`src/rtl/bpsk_correlator_rx_if.sv`:
```
// Sample-side and codeword-side signals of the BPSK correlating receiver.
// en marks a valid sample (the receiver has no ready and accepts every en cycle);
// q_valid is a one-cycle pulse with no backpressure, q holds until the next pulse.
interface bpsk_correlator_rx_if #(
   parameter int SAMPLE_WIDTH = 12,
   parameter int CNT_WIDTH    = 8,
   parameter int DATA_WIDTH   = 12
);
   logic                           en;
   logic signed [SAMPLE_WIDTH-1:0] signal_in;
   logic signed [SAMPLE_WIDTH-1:0] sin_in;
   logic [CNT_WIDTH-1:0]           cnt_in;
   logic [DATA_WIDTH-1:0]          q;
   logic                           q_valid;
   logic                           locked;
   logic                           phase_inv;
   logic                           state_dbg;

   modport master (
      output en, signal_in, sin_in, cnt_in,
      input  q, q_valid, locked, phase_inv, state_dbg
   );

   modport slave (
      input  en, signal_in, sin_in, cnt_in,
      output q, q_valid, locked, phase_inv, state_dbg
   );
endinterface

```
`src/rtl/bpsk_correlator_rx.sv`:
```
// BPSK integrate-and-dump receiver: correlates samples against the local sine,
// slices one bit per symbol, hunts for the sync word and assembles codewords.
module bpsk_correlator_rx #(
   parameter int                    SAMPLE_NUMBER = 256,
   parameter int                    SAMPLE_WIDTH  = 12,
   parameter int                    DATA_WIDTH    = 12,
   parameter int                    SYNC_WIDTH    = 8,
   parameter logic [SYNC_WIDTH-1:0] SYNC_WORD     = 8'hA5
) (
   input logic                 clk,
   input logic                 arstn,
   bpsk_correlator_rx_if.slave bus
);
   localparam int CNT_W  = $clog2(SAMPLE_NUMBER);
   localparam int PROD_W = 2 * SAMPLE_WIDTH;
   localparam int ACC_W  = PROD_W + CNT_W;
   localparam int BIT_W  = $clog2(DATA_WIDTH);
   localparam logic [CNT_W-1:0] LAST_CNT = CNT_W'(SAMPLE_NUMBER - 1);
   localparam logic [BIT_W-1:0] LAST_BIT = BIT_W'(DATA_WIDTH - 1);

   typedef enum logic {HUNT = 1'b0, DATA = 1'b1} state_t;

   state_t                  state_q, state_d;
   logic                    armed_q, armed_d;
   logic signed [ACC_W-1:0] acc_q, acc_d;
   logic [SYNC_WIDTH-1:0]   sync_q, sync_d;
   logic [DATA_WIDTH-1:0]   cw_q, cw_d;
   logic [BIT_W-1:0]        bit_cnt_q, bit_cnt_d;
   logic [DATA_WIDTH-1:0]   q_q, q_d;
   logic                    q_valid_q, q_valid_d;
   logic                    phase_inv_q, phase_inv_d;

   logic signed [PROD_W-1:0] prod;
   logic signed [ACC_W-1:0]  prod_ext;
   logic signed [ACC_W-1:0]  sum;
   logic                     cnt_zero;
   logic                     armed_eff;
   logic                     decide;
   logic                     rx_bit;
   logic                     data_bit;
   logic [SYNC_WIDTH-1:0]    sync_shift;
   logic [DATA_WIDTH-1:0]    cw_shift;

   assign prod      = $signed(bus.signal_in) * $signed(bus.sin_in);
   assign prod_ext  = {{CNT_W{prod[PROD_W-1]}}, prod};
   assign sum       = acc_q + prod_ext;
   assign cnt_zero  = (bus.cnt_in == '0);
   // The cnt_in==0 cycle that arms the receiver already belongs to a full symbol.
   assign armed_eff = armed_q || cnt_zero;
   assign decide    = bus.en && armed_eff && (bus.cnt_in == LAST_CNT);
   // Strictly positive correlation slices to 1; a zero tie slices to 0.
   assign rx_bit    = !sum[ACC_W-1] && (sum != '0);

   always_comb begin
      state_d     = state_q;
      armed_d     = armed_q;
      acc_d       = acc_q;
      sync_d      = sync_q;
      cw_d        = cw_q;
      bit_cnt_d   = bit_cnt_q;
      q_d         = q_q;
      q_valid_d   = 1'b0;
      phase_inv_d = phase_inv_q;
      sync_shift  = {sync_q[SYNC_WIDTH-2:0], rx_bit};
      data_bit    = rx_bit ^ phase_inv_q;
      cw_shift    = {cw_q[DATA_WIDTH-2:0], data_bit};

      if (bus.en) begin
         if (cnt_zero) armed_d = 1'b1;
         if (armed_eff) acc_d = cnt_zero ? prod_ext : sum;
         if (decide) begin
            case (state_q)
               HUNT: begin
                  sync_d = sync_shift;
                  if (sync_shift == SYNC_WORD) begin
                     state_d     = DATA;
                     phase_inv_d = 1'b0;
                     bit_cnt_d   = '0;
                  end else if (sync_shift == ~SYNC_WORD) begin
                     state_d     = DATA;
                     phase_inv_d = 1'b1;
                     bit_cnt_d   = '0;
                  end
               end
               DATA: begin
                  cw_d      = cw_shift;
                  bit_cnt_d = bit_cnt_q + BIT_W'(1);
                  if (bit_cnt_q == LAST_BIT) begin
                     q_d       = cw_shift;
                     q_valid_d = 1'b1;
                     sync_d    = '0;
                     bit_cnt_d = '0;
                     state_d   = HUNT;
                  end
               end
               default: state_d = HUNT;
            endcase
         end
      end
   end

   always_ff @(posedge clk or negedge arstn) begin
      if (!arstn) begin
         state_q     <= HUNT;
         armed_q     <= 1'b0;
         acc_q       <= '0;
         sync_q      <= '0;
         cw_q        <= '0;
         bit_cnt_q   <= '0;
         q_q         <= '0;
         q_valid_q   <= 1'b0;
         phase_inv_q <= 1'b0;
      end else begin
         state_q     <= state_d;
         armed_q     <= armed_d;
         acc_q       <= acc_d;
         sync_q      <= sync_d;
         cw_q        <= cw_d;
         bit_cnt_q   <= bit_cnt_d;
         q_q         <= q_d;
         q_valid_q   <= q_valid_d;
         phase_inv_q <= phase_inv_d;
      end
   end

   assign bus.q         = q_q;
   assign bus.q_valid   = q_valid_q;
   assign bus.locked    = (state_q == DATA);
   assign bus.phase_inv = phase_inv_q;
   assign bus.state_dbg = state_q;
endmodule
```
`src/flat_wrapper.sv`:
```
// flat-port wrapper written by rule: the top's interface ports become plain ports
module bpsk_correlator_rx_flat 
#(
   parameter int                    SAMPLE_NUMBER = 256,
   parameter int                    SAMPLE_WIDTH  = 12,
   parameter int                    DATA_WIDTH    = 12,
   parameter int                    SYNC_WIDTH    = 8,
   parameter logic [SYNC_WIDTH-1:0] SYNC_WORD     = 8'hA5
)
  (clk, arstn, bus_en, bus_signal_in, bus_sin_in, bus_cnt_in, bus_q, bus_q_valid, bus_locked, bus_phase_inv, bus_state_dbg);
  bpsk_correlator_rx_if #(.SAMPLE_WIDTH(SAMPLE_WIDTH), .DATA_WIDTH(DATA_WIDTH)) bus_i ();
  input logic clk;
  input logic arstn;
  input wire logic [$bits(bus_i.en)-1:0] bus_en;
  input wire logic [$bits(bus_i.signal_in)-1:0] bus_signal_in;
  input wire logic [$bits(bus_i.sin_in)-1:0] bus_sin_in;
  input wire logic [$bits(bus_i.cnt_in)-1:0] bus_cnt_in;
  output wire logic [$bits(bus_i.q)-1:0] bus_q;
  output wire logic [$bits(bus_i.q_valid)-1:0] bus_q_valid;
  output wire logic [$bits(bus_i.locked)-1:0] bus_locked;
  output wire logic [$bits(bus_i.phase_inv)-1:0] bus_phase_inv;
  output wire logic [$bits(bus_i.state_dbg)-1:0] bus_state_dbg;
  assign bus_i.en = bus_en;
  assign bus_i.signal_in = bus_signal_in;
  assign bus_i.sin_in = bus_sin_in;
  assign bus_i.cnt_in = bus_cnt_in;
  assign bus_q = bus_i.q;
  assign bus_q_valid = bus_i.q_valid;
  assign bus_locked = bus_i.locked;
  assign bus_phase_inv = bus_i.phase_inv;
  assign bus_state_dbg = bus_i.state_dbg;
  bpsk_correlator_rx #(.SAMPLE_NUMBER(SAMPLE_NUMBER), .SAMPLE_WIDTH(SAMPLE_WIDTH), .DATA_WIDTH(DATA_WIDTH), .SYNC_WIDTH(SYNC_WIDTH), .SYNC_WORD(SYNC_WORD)) u_core (.clk(clk), .arstn(arstn), .bus(bus_i));
endmodule
```
`config.mk`:
```
export PLATFORM = ihp-sg13g2
export DESIGN_NAME = bpsk_correlator_rx_flat
export DESIGN_NICKNAME = d
export VERILOG_FILES = /design/src/rtl/bpsk_correlator_rx_if.sv /design/src/rtl/bpsk_correlator_rx.sv /design/src/flat_wrapper.sv
export SDC_FILE = /design/constraint.sdc
export NUM_CORES = 1
export LEC_CHECK = 0
export ABC_AREA = 1
export BUFFER_PORTS_ARGS = -buffer_cell sg13g2_buf_4
export CELL_PAD_IN_SITES_DETAIL_PLACEMENT = 1
export CELL_PAD_IN_SITES_GLOBAL_PLACEMENT = 2
export CORE_MARGIN = 35
export CORE_UTILIZATION = 43
export CTS_BUF_LIST = sg13g2_buf_4 sg13g2_buf_8
export CTS_CLUSTER_DIAMETER = 30
export CTS_CLUSTER_SIZE = 4
export DETAILED_ROUTE_END_ITERATION = 12
export PLACE_DENSITY_LB_ADDON = 0.08
export SKIP_LAST_GASP = 1
export SYNTH_ARGS = -nofsm -noshare
export SYNTH_HDL_FRONTEND = slang
export SYNTH_SLANG_ARGS = --single-unit
```
`constraint.sdc`:
```
create_clock -name clk -period 8 [get_ports clk]
set_input_delay 0 -clock clk [delete_from_list [all_inputs] [get_ports clk]]
set_output_delay 0 -clock clk [all_outputs]
set_load 0.05 [all_outputs]
```
`ihp-sg13g2_excerpts/config.mk`:
```
# Some lines of ihp-sg13g2/config.mk
# The design's config.mk overrides what is set with ?=.
export DONT_USE_CELLS += \
sg13g2_lgcp_1 \
sg13g2_sighold \
sg13g2_slgcp_1 \
sg13g2_dfrbp_2
export IO_PLACER_V ?= Metal2
export IO_PLACER_H ?= Metal3
export MIN_ROUTING_LAYER    ?= Metal2
export MAX_ROUTING_LAYER    ?= Metal5
```
`ihp-sg13g2_excerpts/tech.lef`:
```
# Some lines of ihp-sg13g2/lef/sg13g2_tech.lef
LAYER Metal2
  TYPE ROUTING ;
  DIRECTION VERTICAL ;
  PITCH 0.48 ;
  WIDTH 0.20 ;
END Metal2
LAYER Metal3
  TYPE ROUTING ;
  DIRECTION HORIZONTAL ;
  PITCH 0.42 ;
  WIDTH 0.20 ;
END Metal3
LAYER Metal4
  TYPE ROUTING ;
  DIRECTION VERTICAL ;
  PITCH 0.48 ;
  WIDTH 0.20 ;
END Metal4
LAYER Metal5
  TYPE ROUTING ;
  DIRECTION HORIZONTAL ;
  PITCH 0.42 ;
  WIDTH 0.20 ;
END Metal5
# Some lines of ihp-sg13g2/lef/sg13g2_stdcell.lef
SITE CoreSite
  CLASS CORE ;
  SIZE 0.48 BY 3.78 ;
END CoreSite
```
`ihp-sg13g2_excerpts/setRC.tcl`:
```
# Some lines of ihp-sg13g2/setRC.tcl
# Resistance in kohm and capacitance in pF, per um of wire. Final timing uses extracted values instead.
set_layer_rc -layer Metal2 -resistance 2.53519E-03 -capacitance 1.69121E-04
set_layer_rc -layer Metal3 -resistance 1.54329E-03 -capacitance 1.82832E-04
set_layer_rc -layer Metal4 -resistance 6.31424E-04 -capacitance 1.66454E-04
set_layer_rc -layer Metal5 -resistance 6.84051E-04 -capacitance 8.57431E-05
set_wire_rc -signal -resistance 2.07259E-03 -capacitance 1.73072E-04
set_wire_rc -clock -resistance 2.48603E-03 -capacitance 1.44812E-04
```
`ihp-sg13g2_excerpts/cells.lib`:
```
/* Parts of the Liberty data used for synthesis and timing (excerpt, values as in the source).
   Cells: for some kinds of gate, the type with the most instances after synthesis of the first run.
   It also covers part of the worst setup path after synthesis of the first run. Delay tables are
   given for some arcs of that path, cut to the rows and columns near its slews and loads. Of an
   arc's conditions, only those that set its delay on the path are kept. The other tables are
   samples, cut to their first index points. Other cells, attributes and tables are omitted. */
/* ihp-sg13g2/lib/sg13g2_stdcell_typ_1p20V_25C.lib */
library (sg13g2_stdcell_typ_1p20V_25C) {
  delay_model : table_lookup;
  capacitive_load_unit (1,pf);
  leakage_power_unit : "1pW";
  time_unit : "1ns";
  voltage_unit : "1V";
  nom_temperature : 25;
  nom_voltage : 1.2;
  operating_conditions (sg13g2_stdcell_typ_1p20V_25C) {
    process : 1;
    temperature : 25;
    voltage : 1.2;
  }
  power_lut_template (POWER_7x7ds1) {
    variable_1 : input_transition_time;
    variable_2 : total_output_net_capacitance;
  }
  lu_table_template (TIMING_DELAY_7x7ds1) {
    variable_1 : input_net_transition;
    variable_2 : total_output_net_capacitance;
  }
  cell (sg13g2_buf_4) {
    area : 14.5152;
    pin (X) {
      direction : "output";
      function : "A";
      max_capacitance : 1.2;
      timing () {
        related_pin : "A";
        timing_sense : positive_unate;
        timing_type : combinational;
        cell_rise (TIMING_DELAY_7x7ds1) {
          index_1 ("0.0186, 0.0966");
          index_2 ("0.001, 0.0936");
          values ( \
            "0.0708627, 0.146472", \
            "0.112562, 0.189354" \
          );
        }
      }
    }
    pin (A) {
      direction : "input";
      capacitance : 0.00370215;
    }
  }
  cell (sg13g2_inv_1) {
    area : 5.4432;
    cell_leakage_power : 63.0032;
    pin (Y) {
      direction : "output";
      function : "!(A)";
      max_capacitance : 0.3;
    }
    pin (A) {
      direction : "input";
      capacitance : 0.00286745;
    }
  }
  cell (sg13g2_nand2_1) {
    area : 7.2576;
    cell_leakage_power : 81.2456;
    pin (Y) {
      direction : "output";
      function : "!(A*B)";
      max_capacitance : 0.3;
      timing () {
        related_pin : "B";
        timing_sense : negative_unate;
        timing_type : combinational;
        cell_fall (TIMING_DELAY_7x7ds1) {
          index_1 ("0.0186, 0.0966");
          index_2 ("0.001, 0.0234, 0.039");
          values ( \
            "0.0350609, 0.128175, 0.191859", \
            "0.0596944, 0.16506, 0.229528" \
          );
        }
      }
      internal_power () {
        related_pin : "B";
        rise_power (POWER_7x7ds1) {
          index_1 ("0.0186, 0.0966, 0.174");
          index_2 ("0.001, 0.0234");
          values ( \
            "0.00191815, 0.00206323", \
            "0.00176814, 0.00192937", \
            "0.00188254, 0.00186873" \
          );
        }
      }
    }
    pin (A) {
      direction : "input";
      capacitance : 0.00288593;
    }
    pin (B) {
      direction : "input";
      capacitance : 0.00297812;
    }
  }
  cell (sg13g2_nand2_2) {
    area : 10.8864;
    pin (Y) {
      direction : "output";
      function : "!(A*B)";
      max_capacitance : 0.6;
      timing () {
        related_pin : "A";
        timing_sense : negative_unate;
        timing_type : combinational;
        cell_fall (TIMING_DELAY_7x7ds1) {
          index_1 ("0.0186, 0.0966, 0.174");
          index_2 ("0.001, 0.0468");
          values ( \
            "0.027759, 0.128487", \
            "0.0486642, 0.169885", \
            "0.0604594, 0.205843" \
          );
        }
      }
    }
    pin (A) {
      direction : "input";
      capacitance : 0.00559162;
    }
    pin (B) {
      direction : "input";
      capacitance : 0.00571313;
    }
  }
  cell (sg13g2_nand3_1) {
    area : 9.072;
    pin (Y) {
      direction : "output";
      function : "!(A*B*C)";
      max_capacitance : 0.3;
      timing () {
        related_pin : "A";
        timing_sense : negative_unate;
        timing_type : combinational;
        cell_rise (TIMING_DELAY_7x7ds1) {
          index_1 ("0.0186, 0.0966");
          index_2 ("0.001, 0.0234");
          values ( \
            "0.0256186, 0.0893872", \
            "0.0492942, 0.132368" \
          );
        }
      }
    }
    pin (A) {
      direction : "input";
      capacitance : 0.00287977;
    }
    pin (B) {
      direction : "input";
      capacitance : 0.00300949;
    }
    pin (C) {
      direction : "input";
      capacitance : 0.00297917;
    }
  }
  cell (sg13g2_xnor2_1) {
    area : 14.5152;
    cell_leakage_power : 194.767;
    pin (Y) {
      direction : "output";
      function : "!(A^B)";
      max_capacitance : 0.3;
      timing () {
        related_pin : "B";
        timing_sense : positive_unate;
        timing_type : combinational;
        when : "A";
        cell_rise (TIMING_DELAY_7x7ds1) {
          index_1 ("0.0966, 0.174");
          index_2 ("0.001, 0.0234, 0.039");
          values ( \
            "0.100331, 0.168662, 0.211868", \
            "0.121679, 0.190904, 0.234317" \
          );
        }
      }
      internal_power () {
        related_pin : "B";
        rise_power (POWER_7x7ds1) {
          index_1 ("0.0186, 0.0966, 0.174");
          index_2 ("0.001, 0.0234, 0.039");
          values ( \
            "0.00795466, 0.0079216, 0.00774113", \
            "0.00761747, 0.00777512, 0.00773681", \
            "0.00762305, 0.00778906, 0.00773407" \
          );
        }
      }
    }
    pin (A) {
      direction : "input";
      capacitance : 0.00562179;
    }
    pin (B) {
      direction : "input";
      capacitance : 0.00508831;
    }
  }
  cell (sg13g2_xor2_1) {
    area : 14.5152;
    pin (X) {
      direction : "output";
      function : "(A^B)";
      max_capacitance : 0.3;
      timing () {
        related_pin : "B";
        timing_sense : positive_unate;
        timing_type : combinational;
        when : "!A";
        cell_rise (TIMING_DELAY_7x7ds1) {
          index_1 ("0.0186, 0.0966, 0.174, 0.3294");
          index_2 ("0.001, 0.0234");
          values ( \
            "0.0748588, 0.203347", \
            "0.106176, 0.236836", \
            "0.127468, 0.258204", \
            "0.158904, 0.289961" \
          );
        }
      }
    }
    pin (A) {
      direction : "input";
      capacitance : 0.00574527;
    }
    pin (B) {
      direction : "input";
      capacitance : 0.00513561;
    }
  }
}
```
* After elaboration in Yosys (flattened, before gate mapping)
Index checks and enable logic that the tools add are counted.
** Storage, ports and cells
- Flip-flop bits (word level) :: 70
- Latch bits :: 0
- Bits in writable memories :: 0
- Bits in read-only memories :: 0
- Input bits :: 35
- Output and inout bits :: 16
- Logic and storage cells :: 53
- Memories kept :: 0
** Operators by class
- Add/subtract/negate cells :: 2
- Multipliers :: 1
- Div/mod/pow operators :: 0
- $lt $le $gt $ge :: 0
- Equal/unequal tests :: 6
- Shift operators :: 0
- Multiplexer cells :: 17
- Bitwise gates (word level) :: 2
- Reduce and logical (&&, ||, !) cells :: 16
** Operators by type and width (number)
- adder 32 x 24 -> 32 bit :: 1
- 2-to-1 mux 32 bit :: 1
- nonzero test 32 bit :: 1
- multiplier 12 x 12 -> 24 bit :: 1
- == test 8 bit, second input constant :: 2
- one-hot mux 7 bit (2 select lines) :: 1
- 2-to-1 mux 4 bit :: 3
- 2-to-1 mux 1 bit :: 9
- AND reduction 3 bit :: 3
- == test 8 x 7 -> 1 bit, second input constant :: 1
- logical NOT 8 bit :: 1
- one-hot mux 4 bit (2 select lines) :: 1
- AND reduction 4 bit :: 2
- 2-to-1 mux 7 bit :: 1
- AND reduction 2 bit :: 3
- adder 4 x 1 -> 4 bit, second input constant :: 1
- == test 4 bit, second input constant :: 1
- logical AND 1 bit :: 3
- != test 3 x 1 -> 1 bit, second input constant :: 1
- != test 2 bit, second input constant :: 1
- one-hot mux 1 bit (2 select lines) :: 1
- nonzero test 2 bit :: 1
- logical NOT 1 bit :: 1
- logical OR 1 bit :: 1
- other kinds (2) :: 2

* Longest topological paths before layout
Gate-level depths: netlist of the first run.
- Depth in word-level cells :: 8
- Depth in mapped cells :: 63
- Depth with buffers taken out :: 59

* Worst setup path before layout of the first run
Ideal clock, no wire load.
- Path kind :: input to register
- Start :: input port bus_signal_in[4]
- End :: register u_core.bit_cnt_q[3]
- Arrival time :: 3819 ps
- Setup slack :: 4063 ps
- Stages :: 44
- Buffers on the path :: 4
- Cells stage by stage :: buf_8 > buf_4 > nand2_1 > xnor2_1 > xnor2_1 > xnor2_1 > xor2_1 > xor2_1 > xor2_1 > xor2_1 > xor2_1 > xor2_1 > xnor2_1 > or2_1 > buf_4 > nand2_1 > nor2_1 > nand2_2 > (+8 left out) > nand2_2 > nand3_1 > nand2_2 > nand3_1 > nand2_2 > nand3_1 > nand2_2 > nand3_1 > nand3_1 > nand2_2 > nand2_2 > nand2_2 > nand2_2 > nand3_1 > buf_8 > nand2_2 > nand2_2 > nand2_2
** Between the ends
- Cells in the longest elaborated chain, start to end :: 7
- Elaborated cells on any way between the ends :: 11
- Classes of those cells :: 1 x add/sub; 1 x mul; 3 x eq/ne; 2 x mux; 4 x reduce/logical
** Ends and longest elaborated chain
- from (decl) :: line flat_wrapper.sv:15 : input wire logic [$bits(bus_i.signal_in)-1:0] bus_signal_in;
- multiplier 12 x 12 -> 24 bit * :: line bpsk_correlator_rx.sv:44 : assign prod = $signed(bus.signal_in) * $signed(bus.sin_in);
- adder 32 x 24 -> 32 bit * :: line bpsk_correlator_rx.sv:46 : assign sum = acc_q + prod_ext;
- nonzero test 32 bit or logical NOT 1 bit (tied branches) :: line bpsk_correlator_rx.sv:52 : assign rx_bit = !sum[ACC_W-1] && (sum != '0);
- logical AND 1 bit * :: line bpsk_correlator_rx.sv:52
- == test 8 x 7 -> 1 bit or == test 8 bit (tied branches) :: line bpsk_correlator_rx.sv:79, bpsk_correlator_rx.sv:75
- != test 3 x 1 -> 1 bit (no source line) or 2-to-1 mux 4 bit (tied branches)
- AND reduction 3 bit (no source line) or one-hot mux 4 bit (2 select lines) (tied branches)
- to (signal assigned) :: line bpsk_correlator_rx.sv:119 : bit_cnt_q <= bit_cnt_d;
- to (decl) :: line bpsk_correlator_rx.sv:28 : logic [BIT_W-1:0] bit_cnt_q, bit_cnt_d;
Mark *: on every way between the ends. The rest lies on a longest branch, timed or not.
A chain may end at the register's enable or synchronous reset.

* Final worst setup path of the first run
- Start :: input port bus_signal_in[1]
- End :: register u_core.bit_cnt_q[2]
Same word-level chain as after synthesis.

* Cells and area after synthesis of the first run, for the excerpt's cell types
** Cells by type
- nand2_1 :: number 356, area of all instances 2583.7 um^2
- xnor2_1 :: number 197, area of all instances 2859.5 um^2
- inv_1 :: number 197, area of all instances 1072.3 um^2
- nand3_1 :: number 110, area of all instances 997.9 um^2
- xor2_1 :: number 100, area of all instances 1451.5 um^2
- nand2_2 :: number 98, area of all instances 1066.9 um^2
- buf_4 :: number 20, area of all instances 290.3 um^2
- types not in the excerpt (28) :: number 728, area of all instances 9836.9 um^2
- total :: number 1806, area of all instances 20159.0 um^2

* Cell delays on the worst setup path before layout of the first run
Ideal clock, no wire load.
** Launch
- Path kind :: input to register
- Arrival at the input port :: 0.0000 ns
** Arcs
- buf_8 :: arc A -> X, transitions rise -> rise, input slew 0.0000 ns, fanout 4, output load 0.0160 pF, arc delay 0.0527 ns, output arrival 0.0527 ns
- buf_4 :: arc A -> X, transitions rise -> rise, input slew 0.0207 ns, fanout 10, output load 0.0308 pF, arc delay 0.0963 ns, output arrival 0.1490 ns
- nand2_1 :: arc B -> Y, transitions rise -> fall, input slew 0.0475 ns, fanout 2, output load 0.0084 pF, arc delay 0.0765 ns, output arrival 0.2255 ns
- xnor2_1 :: arc A -> Y, transitions fall -> rise, input slew 0.0633 ns, fanout 2, output load 0.0081 pF, arc delay 0.1128 ns, output arrival 0.3383 ns
- xnor2_1 :: arc B -> Y, transitions rise -> rise, input slew 0.1017 ns, fanout 2, output load 0.0080 pF, arc delay 0.1230 ns, output arrival 0.4613 ns
- xnor2_1 :: arc A -> Y, transitions rise -> rise, input slew 0.1058 ns, fanout 2, output load 0.0079 pF, arc delay 0.1278 ns, output arrival 0.5891 ns
- xor2_1 :: arc B -> X, transitions rise -> rise, input slew 0.1045 ns, fanout 2, output load 0.0084 pF, arc delay 0.1515 ns, output arrival 0.7406 ns
- xor2_1 :: arc A -> X, transitions rise -> rise, input slew 0.1023 ns, fanout 2, output load 0.0079 pF, arc delay 0.1517 ns, output arrival 0.8923 ns
- xor2_1 :: arc B -> X, transitions rise -> rise, input slew 0.0978 ns, fanout 2, output load 0.0078 pF, arc delay 0.1460 ns, output arrival 1.0383 ns
- xor2_1 :: arc B -> X, transitions rise -> rise, input slew 0.0973 ns, fanout 2, output load 0.0079 pF, arc delay 0.1468 ns, output arrival 1.1851 ns
- xor2_1 :: arc B -> X, transitions rise -> rise, input slew 0.0948 ns, fanout 2, output load 0.0078 pF, arc delay 0.1449 ns, output arrival 1.3300 ns
- xor2_1 :: arc B -> X, transitions rise -> rise, input slew 0.0979 ns, fanout 2, output load 0.0078 pF, arc delay 0.1463 ns, output arrival 1.4763 ns
- (+20 left out)
- nand2_2 :: arc A -> Y, transitions fall -> rise, input slew 0.0747 ns, fanout 2, output load 0.0080 pF, arc delay 0.0466 ns, output arrival 3.1378 ns
- nand3_1 :: arc A -> Y, transitions rise -> fall, input slew 0.0372 ns, fanout 2, output load 0.0057 pF, arc delay 0.0791 ns, output arrival 3.2169 ns
- nand3_1 :: arc A -> Y, transitions fall -> rise, input slew 0.0752 ns, fanout 2, output load 0.0091 pF, arc delay 0.0708 ns, output arrival 3.2877 ns
- nand2_2 :: arc B -> Y, transitions rise -> fall, input slew 0.0600 ns, fanout 1, output load 0.0055 pF, arc delay 0.0566 ns, output arrival 3.3443 ns
- nand2_2 :: arc B -> Y, transitions fall -> rise, input slew 0.0329 ns, fanout 3, output load 0.0122 pF, arc delay 0.0459 ns, output arrival 3.3902 ns
- nand2_2 :: arc B -> Y, transitions rise -> fall, input slew 0.0404 ns, fanout 4, output load 0.0166 pF, arc delay 0.0753 ns, output arrival 3.4655 ns
- nand2_2 :: arc A -> Y, transitions fall -> rise, input slew 0.0653 ns, fanout 1, output load 0.0029 pF, arc delay 0.0349 ns, output arrival 3.5004 ns
- nand3_1 :: arc A -> Y, transitions rise -> fall, input slew 0.0258 ns, fanout 1, output load 0.0084 pF, arc delay 0.0918 ns, output arrival 3.5922 ns
- buf_8 :: arc A -> X, transitions fall -> fall, input slew 0.0953 ns, fanout 6, output load 0.0227 pF, arc delay 0.1074 ns, output arrival 3.6996 ns
- nand2_2 :: arc A -> Y, transitions fall -> rise, input slew 0.0266 ns, fanout 3, output load 0.0170 pF, arc delay 0.0464 ns, output arrival 3.7460 ns
- nand2_2 :: arc A -> Y, transitions rise -> fall, input slew 0.0500 ns, fanout 1, output load 0.0055 pF, arc delay 0.0469 ns, output arrival 3.7929 ns
- nand2_2 :: arc A -> Y, transitions fall -> rise, input slew 0.0394 ns, fanout 1, output load 0.0014 pF, arc delay 0.0260 ns, output arrival 3.8189 ns
** At the end point
- Arrival time :: 3.8189 ns
- Data required time :: 7.8821 ns
- Setup slack :: 4.0632 ns

==> results.py, run 1 <==
metrics = {
    "setup_path": {
        "cp.arrival_ns": 4.74,
        "cp_top_family": "simple AND/OR/NAND/NOR gates",
        "cp.required_ns": 8.11,
        "startpoint_type": "input port",
        "worst-path-buf-inv": 3,
        "r2r-start": "u_core.acc_q[1]",
        "rr_worst_depth": 43,
        "cp-end-kind": "register",
        "r2r_slack_ns": 3.91,
        "critPathSlowestCell": "nand3_1",
        "worstSetupPathType": "input port to register",
        "reg2reg_to": "u_core.bit_cnt_q[2]",
        "critPathMostFrequentCell": "nand2_2",
        "critPathMaxStageDelay_ns": 0.26,
        "critical_path.max_fanout": 8,
    },
    "clock_tree": {
        "cts.sinks": 70,
        "cts_buffers": 17,
        "ctsHoldBuffers": 1,
        "clk_latency_ns": 0.23,
        "cts_tree": "built",
        "ctsResizeCount": 0,
        "htreeDepth": 4,
        "clk_pin_slew_ns": 0.03,
        "root_buffer": "buf_8",
        "cts_setup_buffers": 0,
        "clk_path_buf_depth": 2,
    },
    "synth": {
        "ys_seq_elements": 70,
        "synthTopCellsByArea": "dfrbpq_1 (17%), xnor2_1 (14%), nand2_1 (13%)",
        "synth_warnings": 1,
        "ys_seq_area_frac": 0.170,
        "yosysTopAreaCellShare": 0.170,
        "synth_cell_types": 35,
        "synth_ff_type": "dfrbpq_1",
        "syn_avg_cell_area_sq_um": 11.2,
        "synth_area_sq_um": 20200,
        "synthCells": 1806,
        "yosysTopAreaCell": "dfrbpq_1",
        "syn-num-nets": 1841,
    },
    "floorplan": {
        "die-area_sq_um": 82100,
        "boundaryPins": 51,
        "n_tap_cell": 0,
        "die_w_um": 287,
        "fp.dieH_um": 287,
        "initial_core_util": 0.440,
        "rows": 56,
        "core_area_sq_um": 45800,
    },
    "detailed_routing": {
        "wl_per_cell_um": 21.4,
        "route.metal3.wl_um": 17000,
        "antenna_left": 0,
        "dr_wl_metal4_um": 441,
        "drc": 0,
        "routed.top_layer": "Metal4",
        "first_pass_iters": 4,
        "routed_wirelength_um": 39800,
        "drt_iter0_drc": 383,
        "metal2_length_um": 22400,
        "avgViaCountPerCell": 5.65,
        "num_vias": 10500,
    },
    "timing": {
        "setup_viol_count_final": 0,
        "finalSetupTns_ns": 0,
        "drv_fanout": 1,
        "rsz0062_at_grt": "no",
        "fin_crit_sh": 0.579,
        "max_freq_mhz": 216,
        "period_needed_ns": 4.64,
        "tightest_slew_ns": 0.351,
        "slew_headroom": 0.860,
        "hold_ws_ns": 0.0588,
        "drv_slew": 0,
        "clock_skew_ns": 0.00596,
        "final-hold-violation-count": 0,
    },
    "status": {
        "violations": "fanout limit",
        "outcome": "finished with violations",
    },
    "hold_path": {
        "hold_path_depth": 3,
        "hold_path_end": "u_core.armed_q",
        "hold_path.class": "input port to register",
        "hold_path_startpoint": "bus_en",
    },
    "run": {
        "drv_cap": 0,
    },
    "global_route": {
        "antenna_found_initial": 0,
        "grt_start_max_net_pins": 17,
        "gr-total-overflow": 0,
        "grt_usage": 0.0641,
        "grt_pass1_vias": 11200,
        "grt_pass1_wl_um": 65100,
    },
    "finish": {
        "utilization": 0.448,
        "layout-drive-gt1-share": 0.107,
        "antennaDiodeCount": 0,
        "fillCellCount": 3632,
        "syn2layout_area_growth_pct": 1.83,
        "nNetsFinal": 1886,
    },
    "placed_design": {
        "gp_congestion": 0.497,
        "port_buffers": 50,
        "hpwl_um": 34800,
    },
}
## cell usage after synthesis (all sizes together) (13+ instances only)
master	number
a21oi	105
nand3	110
and2	37
a21o	39
o21ai	104
or2	13
nand2b	46
dfrbpq	70
nand2	454
nor2b	37
buf	88
xor2	100
nor2	152
xnor2	197
inv	206
a22oi	20
## layout by cell type, fill, tap and decap left out, types with 2 or more instances in the layout
master	synthesis	routed
a21o_1	39	39
a21oi_1	98	98
a21oi_2	7	7
a22oi_1	20	20
and2_1	36	36
buf_1	27	63
buf_4	20	50
buf_8	22	17
dfrbpq_1	70	70
inv_1	197	207
inv_2	8	8
mux2_1	2	2
nand2_1	356	356
nand2_2	98	98
nand2b_1	39	39
nand2b_2	7	7
nand3_1	110	110
nand3b_1	3	3
nand4_1	6	6
nor2_1	145	145
nor2_2	7	7
nor2b_1	35	35
nor2b_2	2	2
nor3_1	9	9
nor4_1	7	7
o21ai_1	104	104
or2_1	12	12
xnor2_1	197	197
xor2_1	100	100
## metal layers
layer | up-vias | GRT usage
Metal2 | 4651 | 0.160
Metal3 | 72 | 0.102
Metal5 | - | 0
Metal4 | 0 | 0
Metal1 | 5782 | -
## per-stage QoR
stage                     cell area, sq um  worst slack, ns  std cells
final                                20500             3.36       1859
after global routing                 20500             2.75       1859
after CTS                            20500             3.35       1859
after detailed placement             20100             3.12       1831
after global placement               20100             3.31       1831
after floorplan                      20200             4.06       1806
## state kept, by name, indices dropped and copies added, names as in the netlist
signal	count
u_core.bus.locked	1
u_core.bus.q	12
u_core.acc_q	32
u_core.bus.phase_inv	1
u_core.bit_cnt_q	4
u_core.armed_q	1
u_core.cw_q	11
u_core.sync_q	7
u_core.bus.q_valid	1
## how the worst max path moves through the flow
stage / start / to / depth (start not counted)
after floorplan: bus_signal_in[4] / u_core.bit_cnt_q[3] / 44
after global placement: bus_signal_in[4] / u_core.bit_cnt_q[3] / 50
after detailed placement: bus_signal_in[1] / u_core.bit_cnt_q[1] / 54
after CTS: bus_signal_in[1] / u_core.bit_cnt_q[2] / 54
after global routing: bus_signal_in[1] / u_core.bit_cnt_q[1] / 59
final: bus_signal_in[1] / u_core.bit_cnt_q[2] / 51
## logic make-up (layout without fill, tap and decap cells)
kind of cell	count (synthesis)	count (layout)	synth area share
muxes	2	2	0.00180
buffers and inverters	294	347	0.120
DFF	70	70	0.170
xor gates and xnor gates	297	297	0.214
AOI/OAI and AO/OA	268	268	0.131
and+or+nand+nor	875	875	0.363
## tightest hold or removal path, delay by kind of cell
family                 cells  cell delay, ns
buffers and inverters      1            0.06
AND/OR/NAND/NOR            2            0.19
## layout make-up
| cell class | count | area, sq um | area share |
|---|---|---|---|
| multi-input combinational | 1442 | 14300 | 0.697 |
| sequential | 70 | 3430 | 0.167 |
| timing repair buffer | 114 | 1200 | 0.0584 |
| inverter | 206 | 1140 | 0.0556 |
| clock buffer | 17 | 401 | 0.0195 |
| clock inverter | 10 | 54.4 | 0.00265 |
Power of run 1 is not shown: default switching activity piles up to over one toggle a cycle in this logic, so the estimate is an artifact.
==> inputs of run 2 (changes only) <==
--- a/config.mk
+++ b/config.mk
@@ -5,12 +5,12 @@
 export SDC_FILE = /design/constraint.sdc
 export NUM_CORES = 1
 export LEC_CHECK = 0
-export ABC_AREA = 1
+export ABC_AREA = 0
 export BUFFER_PORTS_ARGS = -buffer_cell sg13g2_buf_4
 export CELL_PAD_IN_SITES_DETAIL_PLACEMENT = 1
 export CELL_PAD_IN_SITES_GLOBAL_PLACEMENT = 2
 export CORE_MARGIN = 35
-export CORE_UTILIZATION = 43
+export CORE_UTILIZATION = 37
 export CTS_BUF_LIST = sg13g2_buf_4 sg13g2_buf_8
 export CTS_CLUSTER_DIAMETER = 30
 export CTS_CLUSTER_SIZE = 4
==> constraint.sdc (replaced) <==
create_clock -name clk -period 3.75 [get_ports clk]
set_input_delay 0 -clock clk [delete_from_list [all_inputs] [get_ports clk]]
set_output_delay 0 -clock clk [all_outputs]
set_load 0.05 [all_outputs]
==> run 2 against run 1 <==
Against the previous run: the flow finishes with violations (fanout limit, setup timing); setup slack got worse by 4.4 ns; critical endpoint is now u_core.bit_cnt_q[1]; global-route usage is 1.2 points higher; final cell count up 60%; clock-buffer cell count unchanged; area after synthesis rose by 23%; clock skew increased by 0.0040 ns; final area increased by 57%; flip-flop and latch count stayed put; highest routed layer unchanged.
==> results.py, run 2 <==
metrics = {
    "status": {
        "outcome": "finished with violations",
        "violations": "fanout limit, setup timing",
    },
    "floorplan": {
        "die_w_um": 329,
        "die-area_sq_um": 108000,
        "fp.dieH_um": 329,
        "rows": 67,
        "boundaryPins": 51,
        "core_area_sq_um": 65400,
        "n_tap_cell": 0,
        "initial_core_util": 0.379,
    },
    "setup_path": {
        "rr_worst_depth": 34,
        "reg2reg_to": "u_core.bit_cnt_q[1]",
        "cp.required_ns": 3.87,
        "r2r-start": "u_core.acc_q[0]",
        "cp.arrival_ns": 4.93,
        "cp-end-kind": "register",
        "startpoint_type": "input port",
        "r2r_slack_ns": -0.84,
        "endpoint": "u_core.bit_cnt_q[1]",
        "worstSetupPathType": "input port to register",
        "cp.depth": 34,
        "critPathSlowestCell": "a221oi_1",
        "critical_path.max_fanout": 8,
        "worst-path-buf-inv": 5,
        "cp_top_family": "compound AO/OA/AOI/OAI gates",
        "critPathMostFrequentCell": "o21ai_1",
        "critPathMaxStageDelay_ns": 0.22,
        "setup.worst_path.start": "bus_sin_in[1]",
    },
    "timing": {
        "rsz0062_at_grt": "yes",
        "fin_crit_sh": 1.28,
        "final-hold-violation-count": 0,
        "drv_fanout": 1,
        "tightest_slew_ns": 0.552,
        "slew_headroom": 0.780,
        "setup_viol_count_final": 21,
        "drv_slew": 0,
        "max_freq_mhz": 208,
        "clock_skew_ns": 0.00997,
        "worst_slack_ns": -1.06,
        "period_needed_ns": 4.81,
    },
    "finish": {
        "final_cell_mix": "buf_1 (837), o21ai_1 (244), nand2_1 (237), xnor2_1 (214), nor2_1 (138)",
        "final_cell_area_sq_um": 32200,
        "layout-drive-gt1-share": 0.109,
        "antennaDiodeCount": 0,
        "final_common_cell": "buf_1",
        "top_register": "u_core.acc_q",
        "largest_register_ffs": 32,
        "nNetsFinal": 3009,
        "syn2layout_area_growth_pct": 30.1,
        "fillCellCount": 5194,
    },
    "synth": {
        "syn-num-nets": 2193,
        "ys_seq_elements": 70,
        "synth_area_sq_um": 24800,
        "post-synth-top-count-cell": "nand2_1",
        "synthTopCellsByCount": "nand2_1 (258), o21ai_1 (244), xnor2_1 (214)",
        "synth_comb_area_leader": "simple AND/OR/NAND/NOR gates",
        "synth_warnings": 1,
        "synthCells": 2158,
        "yosys.area_share.simple": 0.296,
        "ys_seq_area_frac": 0.139,
        "synthTopCellsByArea": "dfrbpq_1 (14%), xnor2_1 (13%), o21ai_1 (8.9%)",
        "synthXorXnorAreaFrac": 0.174,
        "yosysTopAreaCell": "dfrbpq_1",
        "synthMuxAreaShare": 0.0410,
        "synth_cell_types": 37,
        "synth_compound_area_frac": 0.232,
        "yosysTopAreaCellShare": 0.139,
        "syn_avg_cell_area_sq_um": 11.5,
        "synth_ff_type": "dfrbpq_1",
    },
    "detailed_routing": {
        "drt_iter0_drc": 800,
        "num_vias": 16700,
        "antenna_left": 0,
        "first_pass_iters": 5,
        "route.metal3.wl_um": 27000,
        "avgViaCountPerCell": 5.62,
        "drc": 0,
        "dr_wl_metal4_um": 1410,
        "routed_wirelength_um": 65300,
        "metal2_length_um": 36900,
        "wl_per_cell_um": 21.9,
    },
    "clock_tree": {
        "htreeDepth": 4,
        "root_buffer": "buf_8",
        "clk_pin_slew_ns": 0.03,
        "clk_latency_ns": 0.24,
        "cts_tree": "built",
        "clk_path_buf_depth": 2,
        "cts_buffers": 17,
        "cts.sinks": 70,
    },
    "global_route": {
        "gr-total-overflow": 0,
        "grt_pass1_wl_um": 105000,
        "antenna_found_initial": 0,
        "grt_start_max_net_pins": 17,
        "grt_pass1_vias": 17200,
        "grt_usage": 0.0765,
    },
    "run": {
        "drv_cap": 0,
    },
    "placed_design": {
        "gp_congestion": 0.497,
        "hpwl_um": 53400,
        "port_buffers": 50,
        "placed_area_sq_um": 29400,
    },
    "hold_path": {
        "hold_path.class": "input port to register",
    },
}
## run 2: repair_timing
item	4_1_cts	5_1_grt
hold buffers	2	0
gates cloned	0	0
resized for setup	72	106
setup buffers	138	92
setup endpoints to repair	22	25
pin swaps	108	177
endpoints found under the hold margin	6	0
## run 2: per-layer routing
layer | vias to the layer above | track usage | share of wire
Metal3 | 239 | 0.116 | 0.41
Metal1 | 9005 | - | -
Metal2 | 7501 | 0.196 | 0.56
Metal4 | 0 | 0.00168 | 0.022
Metal5 | - | 0 | 0
## run 2: cell type report
cell class                      count  area (sq um)  share of cell area
Multi-Input combinational cell   1758         18800               0.583
Timing Repair Buffer             1043          9080               0.282
Sequential cell                    70          3430               0.106
Inverter                           84           461              0.0143
Clock buffer                       17           401              0.0124
Clock inverter                     10          54.4             0.00169
## run 2: worst register-to-register path: cells and delay by family, from the launching register on
kind                   cells  stage delay [ns]
and+or+nand+nor            9             1.06
DFF                        1             0.21
buffers and inverters      5             0.54
AOI/OAI and AO/OA         20             2.68
## run 2: logic make-up (layout without fill, tap and decap cells)
| kind of cell | after synthesis | in the layout |
|---|---|---|
| buffers and inverters | 330 | 1154 |
| xor gates and xnor gates | 296 | 296 |
| AOI/OAI and AO/OA | 567 | 567 |
| and+or+nand+nor | 839 | 839 |
| DFF | 70 | 70 |
| muxes | 56 | 56 |
## run 2: how the worst min path moves through the flow
| stage | start | depth (start not counted) | to | slack [ns] |
|---|---|---|---|---|
| 6_report | bus_cnt_in[7] | 5 | u_core.bus.locked | 0.19 |
| 3_5_place_dp | bus_en | 2 | u_core.acc_q[0] | 0.18 |
| 4_1_cts | bus_cnt_in[7] | 5 | u_core.bus.locked | 0.20 |
| 5_1_grt | bus_cnt_in[7] | 5 | u_core.bus.locked | 0.22 |
| 3_3_place_gp | bus_en | 2 | u_core.acc_q[0] | 0.17 |
| 2_1_floorplan | bus_en | 1 | u_core.acc_q[0] | 0.07 |
## run 2: through the flow
| stage | std cells | utilization | hold slack, ns | setup slack, ns | TNS, ns |
|---|---|---|---|---|---|
| finish | 2982 | 0.493 | 0.195 | -1.06 | -14.65 |
| detailed placement | 2762 | 0.449 | 0.180 | -1.51 | -21.49 |
| global route | 2982 | 0.493 | 0.218 | -1.45 | -22.71 |
| CTS | 2918 | 0.477 | 0.195 | -0.866 | -11.71 |
| floorplan | 2158 | - | 0.0717 | -0.890 | -10.12 |
| global placement | 2762 | 0.449 | 0.167 | -1.33 | -17.15 |
Power of run 2 is left out for the same reason.
==> inputs of run 3 (changes only) <==
--- a/config.mk
+++ b/config.mk
@@ -16,6 +16,7 @@
 export CTS_CLUSTER_SIZE = 4
 export DETAILED_ROUTE_END_ITERATION = 12
 export PLACE_DENSITY_LB_ADDON = 0.08
+export SKIP_CTS_REPAIR_TIMING = 1
 export SKIP_LAST_GASP = 1
 export SYNTH_ARGS = -nofsm -noshare
 export SYNTH_HDL_FRONTEND = slang
==> run 3 against run 2 <==
Against the previous run: the run still ends with fanout limit, setup timing unresolved; setup slack improved by 0.022 ns; first-iteration DRC count decreased by 15%; clock skew is essentially flat; highest routed layer unchanged.
==> results.py, run 3 (same netlist as run 2, synthesis figures left out) <==
metrics = {
    "clock_tree": {
        "cts_buffers": 17,
        "clk_pin_slew_ns": 0.03,
        "cts.sinks": 70,
        "clk_latency_ns": 0.23,
        "htreeDepth": 4,
        "root_buffer": "buf_8",
        "clk_path_buf_depth": 2,
        "cts_tree": "built",
    },
    "global_route": {
        "gr-total-overflow": 0,
        "grt_start_max_net_pins": 17,
        "grt_pass1_vias": 16700,
        "antenna_found_initial": 0,
        "grt_usage": 0.0735,
        "grt_pass1_wl_um": 101000,
    },
    "timing": {
        "tightest_slew_ns": 0.571,
        "final-hold-violation-count": 0,
        "max_freq_mhz": 209,
        "period_needed_ns": 4.79,
        "worst_slack_ns": -1.04,
        "setup_viol_count_final": 20,
        "drv_fanout": 1,
        "clock_skew_ns": 0.00965,
        "drv_slew": 0,
        "slew_headroom": 0.772,
        "rsz0062_at_grt": "yes",
        "fin_crit_sh": 1.28,
    },
    "detailed_routing": {
        "avgViaCountPerCell": 5.66,
        "drt_iter0_drc": 682,
        "routed_wirelength_um": 63100,
        "first_pass_iters": 5,
        "num_vias": 16200,
        "wl_per_cell_um": 22.0,
        "antenna_left": 0,
        "drc": 0,
    },
    "placed_design": {
        "hpwl_um": 53400,
        "port_buffers": 50,
        "pre_cts_slack_ns": -1.51,
        "gp_congestion": 0.497,
    },
    "setup_path": {
        "worstSetupPathType": "input port to register",
        "cp.arrival_ns": 4.90,
        "cp-end-kind": "register",
        "critical_path.max_fanout": 7,
        "critPathMaxStageDelay_ns": 0.22,
        "cp.required_ns": 3.86,
        "startpoint_type": "input port",
        "critPathMostFrequentCell": "o21ai_1",
        "critPathSlowestCell": "and3_2",
    },
    "floorplan": {
        "die-area_sq_um": 108000,
        "die_w_um": 329,
        "n_tap_cell": 0,
        "core_area_sq_um": 65400,
        "fp.dieH_um": 329,
        "boundaryPins": 51,
        "rows": 67,
        "initial_core_util": 0.379,
    },
    "hold_path": {
        "hold_path.class": "input port to register",
    },
    "finish": {
        "fillCellCount": 5204,
        "final_common_cell": "buf_1",
        "multiInputGateArea_sq_um": 18600,
        "top_register": "u_core.acc_q",
        "layout-drive-gt1-share": 0.0944,
        "largest_register_ffs": 32,
        "antennaDiodeCount": 0,
        "seq_area_sq_um": 3430,
        "syn2layout_area_growth_pct": 25.3,
        "nNetsFinal": 2898,
        "final_cell_mix": "buf_1 (744), nand2_1 (246), o21ai_1 (244), xnor2_1 (214), nor2_1 (144)",
    },
    "status": {
        "outcome": "finished with violations",
        "violations": "fanout limit, setup timing",
    },
    "run": {
        "drv_cap": 0,
    },
}
-- run 3: cell count changes in the layout (fill, tap and decap cells not counted), sizes merged --
cell / previous run / this run
buf: 1058 / 947
-- run 3: routing by layer --
metal / wire length, um / GRT usage / share of wire
Metal2: 35700 / 0.186 / 0.57
Metal3: 26400 / 0.115 / 0.42
Metal4: 979 / 0 / 0.016
Metal5: 0 / 0 / 0
-- run 3: area by class of cell --
type	count	share of cell area
clock buffer	17	0.0129
clock inverter	10	0.00175
inverter	84	0.0147
multi-input combinational	1758	0.601
sequential	70	0.111
timing repair buffer	932	0.260
-- run 3: worst max-delay path, delay by kind of cell --
| family | cells | cell delay, ns |
|---|---|---|
| and+or+nand+nor | 10 | 1.33 |
| buffers and inverters | 11 | 1.02 |
| AOI/OAI and AO/OA | 17 | 2.39 |
| xor gates and xnor gates | 1 | 0.15 |
-- run 3: final timing paths --
path                                       start             endpoint  slack (ns)  cells past startpoint
min in group asynchronous                  arstn   u_core.bus.q_valid        0.34                      2
worst max-delay path            bus_signal_in[2]  u_core.bit_cnt_q[1]       -1.04                     39
worst min-delay path               bus_cnt_in[7]     u_core.sync_q[0]        0.19                      5
max in group asynchronous                  arstn     u_core.acc_q[25]        2.27                      6
worst min register to register  u_core.acc_q[22]     u_core.acc_q[22]        0.30                      2
worst max register to register   u_core.acc_q[0]  u_core.bit_cnt_q[1]       -0.88                     33
-- run 3: per-stage QoR --
step | utilization | setup TNS, ns | instance area, sq um | instances | hold slack [ns]
final | 0.474 | -12.63 | 31000 | 2871 | 0.193
after global routing | 0.474 | -21.61 | 31000 | 2871 | 0.220
after CTS | 0.456 | -15.70 | 29800 | 2789 | -0.0875
after detailed placement | 0.449 | -21.49 | 29400 | 2762 | 0.180
after global placement | 0.449 | -17.15 | 29400 | 2762 | 0.167
after floorplan | - | -10.12 | 24800 | 2158 | 0.0717
Power of run 3 is left out for the same reason.
